File: config.mk
export PLATFORM = ihp-sg13g2
export DESIGN_NAME = sc_register_car
export DESIGN_NICKNAME = d
export VERILOG_FILES = /design/src/rtl/sc_register_car.sv
export SDC_FILE = /design/constraint.sdc
export NUM_CORES = 1
export LEC_CHECK = 0
export BUFFER_PORTS_ARGS = -buffer_cell sg13g2_buf_2
export CAP_MARGIN = 20
export CELL_PAD_IN_SITES_DETAIL_PLACEMENT = 1
export CELL_PAD_IN_SITES_GLOBAL_PLACEMENT = 1
export CORE_MARGIN = 20
export CORE_UTILIZATION = 41
export DETAILED_ROUTE_END_ITERATION = 12
export HOLD_SLACK_MARGIN = 0.1
export PLACE_DENSITY_LB_ADDON = 0.1
export SYNTH_ARGS = -nofsm -noshare
export SYNTH_HDL_FRONTEND = slang
export SYNTH_SLANG_ARGS = --single-unit
File: constraint.sdc
create_clock -name SC_REGISTER_CAR_CLOCK_50 -period 1.2 [get_ports SC_REGISTER_CAR_CLOCK_50]
set_input_delay 0.18 -clock SC_REGISTER_CAR_CLOCK_50 [delete_from_list [all_inputs] [get_ports SC_REGISTER_CAR_CLOCK_50]]
set_output_delay 0.18 -clock SC_REGISTER_CAR_CLOCK_50 [all_outputs]
set_load 0.02 [all_outputs]
File: src/rtl/sc_register_car.sv
// rtl/sc_register_car.sv - car row register with road-edge saturation and a sticky active-low lose flag
module sc_register_car #(
    parameter int                   DATAWIDTH    = 8,
    parameter int                   POSWIDTH     = 3,
    parameter logic [DATAWIDTH-1:0] INIT_PATTERN = 8'b00011000
) (
    input  logic                 SC_REGISTER_CAR_CLOCK_50,
    input  logic                 SC_REGISTER_CAR_RESET_InHigh,
    input  logic                 SC_REGISTER_CAR_CLEAR_InLow,
    input  logic                 SC_REGISTER_CAR_LOAD_InLow,
    input  logic [1:0]           SC_REGISTER_CAR_SHIFT_InBUS,
    input  logic [DATAWIDTH-1:0] SC_REGISTER_CAR_OBSTACLE_InBUS,
    output logic [DATAWIDTH-1:0] SC_REGISTER_CAR_DATA_OutBUS,
    output logic [POSWIDTH-1:0]  SC_REGISTER_CAR_POSITION_OutBUS,
    output logic                 SC_REGISTER_CAR_BLOCKED_Out,
    output logic                 SC_REGISTER_CAR_LOSE_OutLow
);

    localparam logic [1:0] SHIFT_RIGHT = 2'b10;
    localparam logic [1:0] SHIFT_LEFT  = 2'b01;

    logic [DATAWIDTH-1:0] data_reg;
    logic [DATAWIDTH-1:0] data_next;
    logic [POSWIDTH-1:0]  pos_reg;
    logic [POSWIDTH-1:0]  pos_next;
    logic                 blocked_reg;
    logic                 blocked_next;
    logic                 lose_reg;
    logic                 lose_next;

    logic                 row_empty;
    logic                 at_right_edge;
    logic                 at_left_edge;
    logic                 collision;

    // Index of the lowest set bit; an empty row reports 0.
    function automatic logic [POSWIDTH-1:0] lowest_set(input logic [DATAWIDTH-1:0] row);
        logic [POSWIDTH-1:0] idx;
        idx = '0;
        for (int i = DATAWIDTH - 1; i >= 0; i--) begin
            if (row[i]) begin
                idx = POSWIDTH'(i);
            end
        end
        return idx;
    endfunction

    assign row_empty     = (data_reg == '0);
    assign at_right_edge = data_reg[0];
    assign at_left_edge  = data_reg[DATAWIDTH-1];
    assign collision     = |(data_reg & SC_REGISTER_CAR_OBSTACLE_InBUS);

    always_comb begin
        data_next    = data_reg;
        blocked_next = 1'b0;
        lose_next    = lose_reg & ~collision;

        if (!SC_REGISTER_CAR_CLEAR_InLow) begin
            data_next = '0;
            lose_next = 1'b1;
        end else if (!SC_REGISTER_CAR_LOAD_InLow) begin
            data_next = INIT_PATTERN;
            lose_next = 1'b1;
        end else begin
            // An empty row has no car to move, so it neither shifts nor reports a block.
            case (SC_REGISTER_CAR_SHIFT_InBUS)
                SHIFT_RIGHT: begin
                    if (!row_empty) begin
                        if (at_right_edge) begin
                            blocked_next = 1'b1;
                        end else begin
                            data_next = data_reg >> 1;
                        end
                    end
                end
                SHIFT_LEFT: begin
                    if (!row_empty) begin
                        if (at_left_edge) begin
                            blocked_next = 1'b1;
                        end else begin
                            data_next = data_reg << 1;
                        end
                    end
                end
                default: begin
                    data_next = data_reg;
                end
            endcase
        end

        pos_next = lowest_set(data_next);
    end

    always_ff @(posedge SC_REGISTER_CAR_CLOCK_50) begin
        if (SC_REGISTER_CAR_RESET_InHigh) begin
            data_reg    <= '0;
            pos_reg     <= '0;
            blocked_reg <= 1'b0;
            lose_reg    <= 1'b1;
        end else begin
            data_reg    <= data_next;
            pos_reg     <= pos_next;
            blocked_reg <= blocked_next;
            lose_reg    <= lose_next;
        end
    end

    assign SC_REGISTER_CAR_DATA_OutBUS     = data_reg;
    assign SC_REGISTER_CAR_POSITION_OutBUS = pos_reg;
    assign SC_REGISTER_CAR_BLOCKED_Out     = blocked_reg;
    assign SC_REGISTER_CAR_LOSE_OutLow     = lose_reg;

endmodule

# Word-level counts from Yosys, hierarchy flattened

Index checks and enable logic that the tools add are counted.

Bits in latches: 0
Register bits after elaboration: 13
Memories kept: 0
Memory bits (writable): 0
Bits in read-only memories: 0
Logic and storage cells: 38
Output and inout bits: 13
Input bits: 14

Magnitude comparators: 0
Bitwise logic cells: 5
Shift-type cells: 0
Multipliers: 0
Muxes and demuxes: 19
Add/sub/neg operators: 0
Reduce and logical (&&, ||, !) cells: 6
Div/mod/pow operators: 0
Equal/unequal tests: 2

Operators by type and width:

| kind               | number |
|---|---|
| $mux 8             | 6 |
| $pmux 8 s2         | 1 |
| $mux 3             | 4 |
| $and 8x8->8        | 1 |
| $logic_not 8->1    | 1 |
| $reduce_or 8->1    | 1 |
| $reduce_or 3->1    | 2 |
| $mux 1             | 5 |
| $reduce_or 5->1    | 1 |
| $mux 2             | 2 |
| $not 1->1          | 3 |
| $eq 2x1->1 const B | 1 |
| $eq 2x2->1 const B | 1 |
| $pmux 1 s2         | 1 |
| $reduce_or 2->1    | 1 |
| $and 1x1->1        | 1 |

# Depth between registers and ports, before layout

Word-level depth: 12
Mapped depth: 6
Mapped depth without buffers: 5

# Worst setup path after synthesis

OpenSTA, ideal clock, no wires.

Path type: reg-to-reg
From: register data_reg[0] (netlist: SC_REGISTER_CAR_DATA_OutBUS[0])
To: register pos_reg[2] (netlist: SC_REGISTER_CAR_POSITION_OutBUS[2])
Cell stages (with the launch flop): 7
Data arrival time: 951 ps
Setup time: 120 ps
Period minus slack after synthesis: 1070 ps
Path slack: 130 ps
Required time: 1080 ps
Path through: dfrbpq_1 > nand2b_1 > buf_4 > mux2_1 > o21ai_1 > and2_1 > and4_1

Word-level cells in the longest chain between the ends: 9
Elaborated cells on any way between the ends: 13

Ends and longest elaborated chain:

| item                                             | RTL line | source |
|---|---|---|
| from (decl)                                      | 22       | `logic [DATAWIDTH-1:0] data_reg;` |
| from (signal assigned)                           | 101      | `data_reg <= data_next;` |
| $logic_not 8->1 / $mux 8 (equally long branches) | 48, 69   |  |
| $mux 8, on equally long branches                 | 77, 68   |  |
| $pmux 8 s2 (*)                                   | 66       | `case (SC_REGISTER_CAR_SHIFT_InBUS)` |
| $mux 8 (*)                                       | 61       | `end else if (!SC_REGISTER_CAR_LOAD_InLow) begin` |
| $mux 8 (*)                                       | 58       | `if (!SC_REGISTER_CAR_CLEAR_InLow) begin` |
| $mux 3 (4 in series)                             | 41       | `if (row[i]) begin` |
| to (signal assigned)                             | 102      | `pos_reg <= pos_next;` |
| to (decl)                                        | 24       | `logic [POSWIDTH-1:0] pos_reg;` |

Mark *: on every way between the ends. The rest lies on a longest branch, timed or not.
A chain may end at the register's enable or synchronous reset.

# Worst setup path after layout

Ends and elaborated chain as after synthesis.

==> metrics.cfg <==
[run_status]
status=finished, final reports clean

[sta]
skew_ps=10.17
slew_viol_final=0
fin_ws_ps=92.44
rsz0062_at_grt=no
finalHoldViolations=0
period_needed_ps=1108
fin_setup_tns_ps=0
drv_fanout=0
period_share_pct=92.30
setup_viol=0
relSlewSlack_pct=92.20
max_freq_mhz=902.9
worst_pin_slew_ps=195.5

[layout]
final_util_pct=55.78
diodes=0
layout_common_cells=buf_2, buf_1, a22oi_1
final_cell_area_sq_mm=0.002170
area_growth_pct=26.29
final_common_cell=buf_2
layout.cells.non_filler=182
final_layout_size_suffix_gt1_share_pct=19.78
final_nets=197

[worst_setup_path]
crit_required_ps=1270
endpoint_kind=register
critPathKind=register to register
arrival_ps=1180
worst_setup_path_start_kind=register
path_max_fanout=7

[drt]
first_pass_iters=4
ant_nets=0
drtIter0Drc=117
wl_per_cell_microns=26.41
wirelength_microns=4806
vias=1100
drc=0
viasPerCell=6.044
route.metal3.wl_microns=1972
routed-wl-metal4_microns=184
routedLengthmetal2_microns=2632

[clock_network]
clockBufferDepth=2
hold_buffers=0
path_clk_slew_ps=90
numCtsBuffers=3
cts_sinks=13
clk_latency_ps=190
ctsHtreeMaxLevel=1
cts_tree=built
cts_root_buffer=buf_2

[synth]
synth_simple_gate_area_share_pct=24.40
synth_compound_area_share_pct=26.69
ys_seq_area_share_pct=37.08
synthMuxAreaShare_pct=2.113
ys_seq_elements=13
syn_inst=121
postSynthAreaPerCell_sq_um=14.20
ys_warn_count=1
ys_types=28
synth_xor_xnor_area_share_pct=0
synthesis.area_sq_mm=0.001718
synth_comb_area_leader=compound AO/OA/AOI/OAI gates

[global_route]
grtUsagemetal3_pct=8.636
grt_overflow=0
busiest_layer=Metal2
antenna_found_initial=0
metal2_usage_pct=18.14
track_usage_pct=6.356
grt_pass1_vias=1096
grt_pass1_wl_microns=7531
grt_max_degree=9
metal4_usage_pct=0

[flow_run]
max_cap_viol_count=0

[pwr]
vdd_drop_max_uv=4617
pwr-share-seq_pct=68.6
switchingPower_uw=174.5
clockPowerShare_pct=18.0
cellPowerDensity_mw_per_mm2=396.4
p_comb_share_pct=13.4
cellLeakagePower_nw=97.06
p_sw_share_pct=20.29
p_int_uw=685.5

[floorplan]
core_sq_mm=0.003890
dieHeight_microns=104.7
rows=16
ios=27
die_x_microns=104.7
dieArea_sq_mm=0.01097
start_util_pct=44.17
nWellTaps=0

[place]
dpl_worst_slack_ps=-1.396
io_buffer_count=26
gp_congestion=0.4731
placed_cells=168
place_area_sq_mm=0.002043
hpwl_microns=3693

[worst_hold_path]
min_path_type=input port to register

==> kinds of logic after synthesis <==
family	count (synthesis)
multiplexers	2
flip-flops	13
other	1
buffers and inverters	15
AO/OA/AOI/OAI	44
AND/OR/NAND/NOR	46
==> cells in the mapped netlist (all sizes together) <==
cell type / n / area, sq um
nor2b: 4 / 36.29
nand3: 3 / 27.22
nand3b: 1 / 12.70
o21ai: 13 / 117.9
tiehi: 1 / 7.258
nor3: 2 / 18.14
dfrbpq: 13 / 636.9
nand2: 4 / 29.03
nor2: 11 / 83.46
a221oi: 3 / 43.55
a21o: 5 / 63.50
or4: 1 / 14.52
nand4: 4 / 43.55
nand2b: 5 / 45.36
and3: 1 / 12.70
a22oi: 14 / 151.9
buf: 7 / 116.1
and2: 7 / 63.50
and4: 1 / 14.52
inv: 8 / 43.55
a21oi: 9 / 81.65
or2: 2 / 18.14
mux2: 2 / 36.29
==> worst paths after layout <==
path,cells past startpoint,endpoint,startpoint,slack [ps]
max,6,SC_REGISTER_CAR_POSITION_OutBUS[2],SC_REGISTER_CAR_DATA_OutBUS[0],90
min,2,SC_REGISTER_CAR_DATA_OutBUS[4],SC_REGISTER_CAR_LOAD_InLow,150
max reg2reg,6,SC_REGISTER_CAR_POSITION_OutBUS[2],SC_REGISTER_CAR_DATA_OutBUS[0],90
min reg2reg,2,SC_REGISTER_CAR_LOSE_OutLow,SC_REGISTER_CAR_LOSE_OutLow,330
==> timing repair <==
item / 4_1_cts / 5_1_grt
setup buffers: 4 / 6
resized for setup: 0 / 5
endpoints found under the setup margin: 1 / 3
cloned: 0 / 0
pin swaps: 1 / 4
==> state kept, by name, summed over array words and instances, names as in the netlist <==
signal                           flops
SC_REGISTER_CAR_LOSE_OutLow          1
SC_REGISTER_CAR_POSITION_OutBUS      3
SC_REGISTER_CAR_BLOCKED_Out          1
SC_REGISTER_CAR_DATA_OutBUS          8
==> critical path, stage by stage (launching register included) <==
cell and delay, ps:
dfrbpq_2 220, buf_4 90, a21o_1 110, a22oi_1 130, nand4_1 190, a21oi_1 110, and4_1 150
==> layer usage <==
layer   up-vias  share of wire (%)
Metal5        -               0.33
Metal4        4                3.8
Metal3       51                 41
Metal2      488                 55
Metal1      557                  -
==> power groups by stage <==
stage / logic (mW) / clock network, mW / registers [mW]
floorplan: 0.0643 / 0 / 0.608
global placement: 0.104 / 0 / 0.603
detailed placement: 0.107 / 0 / 0.604
CTS: 0.110 / 0.161 / 0.588
global route: 0.127 / 0.175 / 0.589
finish: 0.116 / 0.155 / 0.590
==> cell type report <==
cell class              count  area (sq um)
clock inverters             1         5.443
clock buffers               3         27.22
multi-input cells          92         925.3
repair buffers             52         433.6
inverters                   8         43.55
flip-flops and latches     13         640.5
fillers                   302          1720
tie cells                  13         94.35
==> metrics by stage <==
stage | power (mW) | hold WS (ps)
after global placement | 0.7073 | 301.7
final | 0.8601 | 149.9
after global routing | 0.8916 | 137.9
after CTS | 0.8595 | 147.6
after floorplan | 0.6723 | 235.8
after detailed placement | 0.7102 | 313.5
Power figures use the tool's default switching activity.
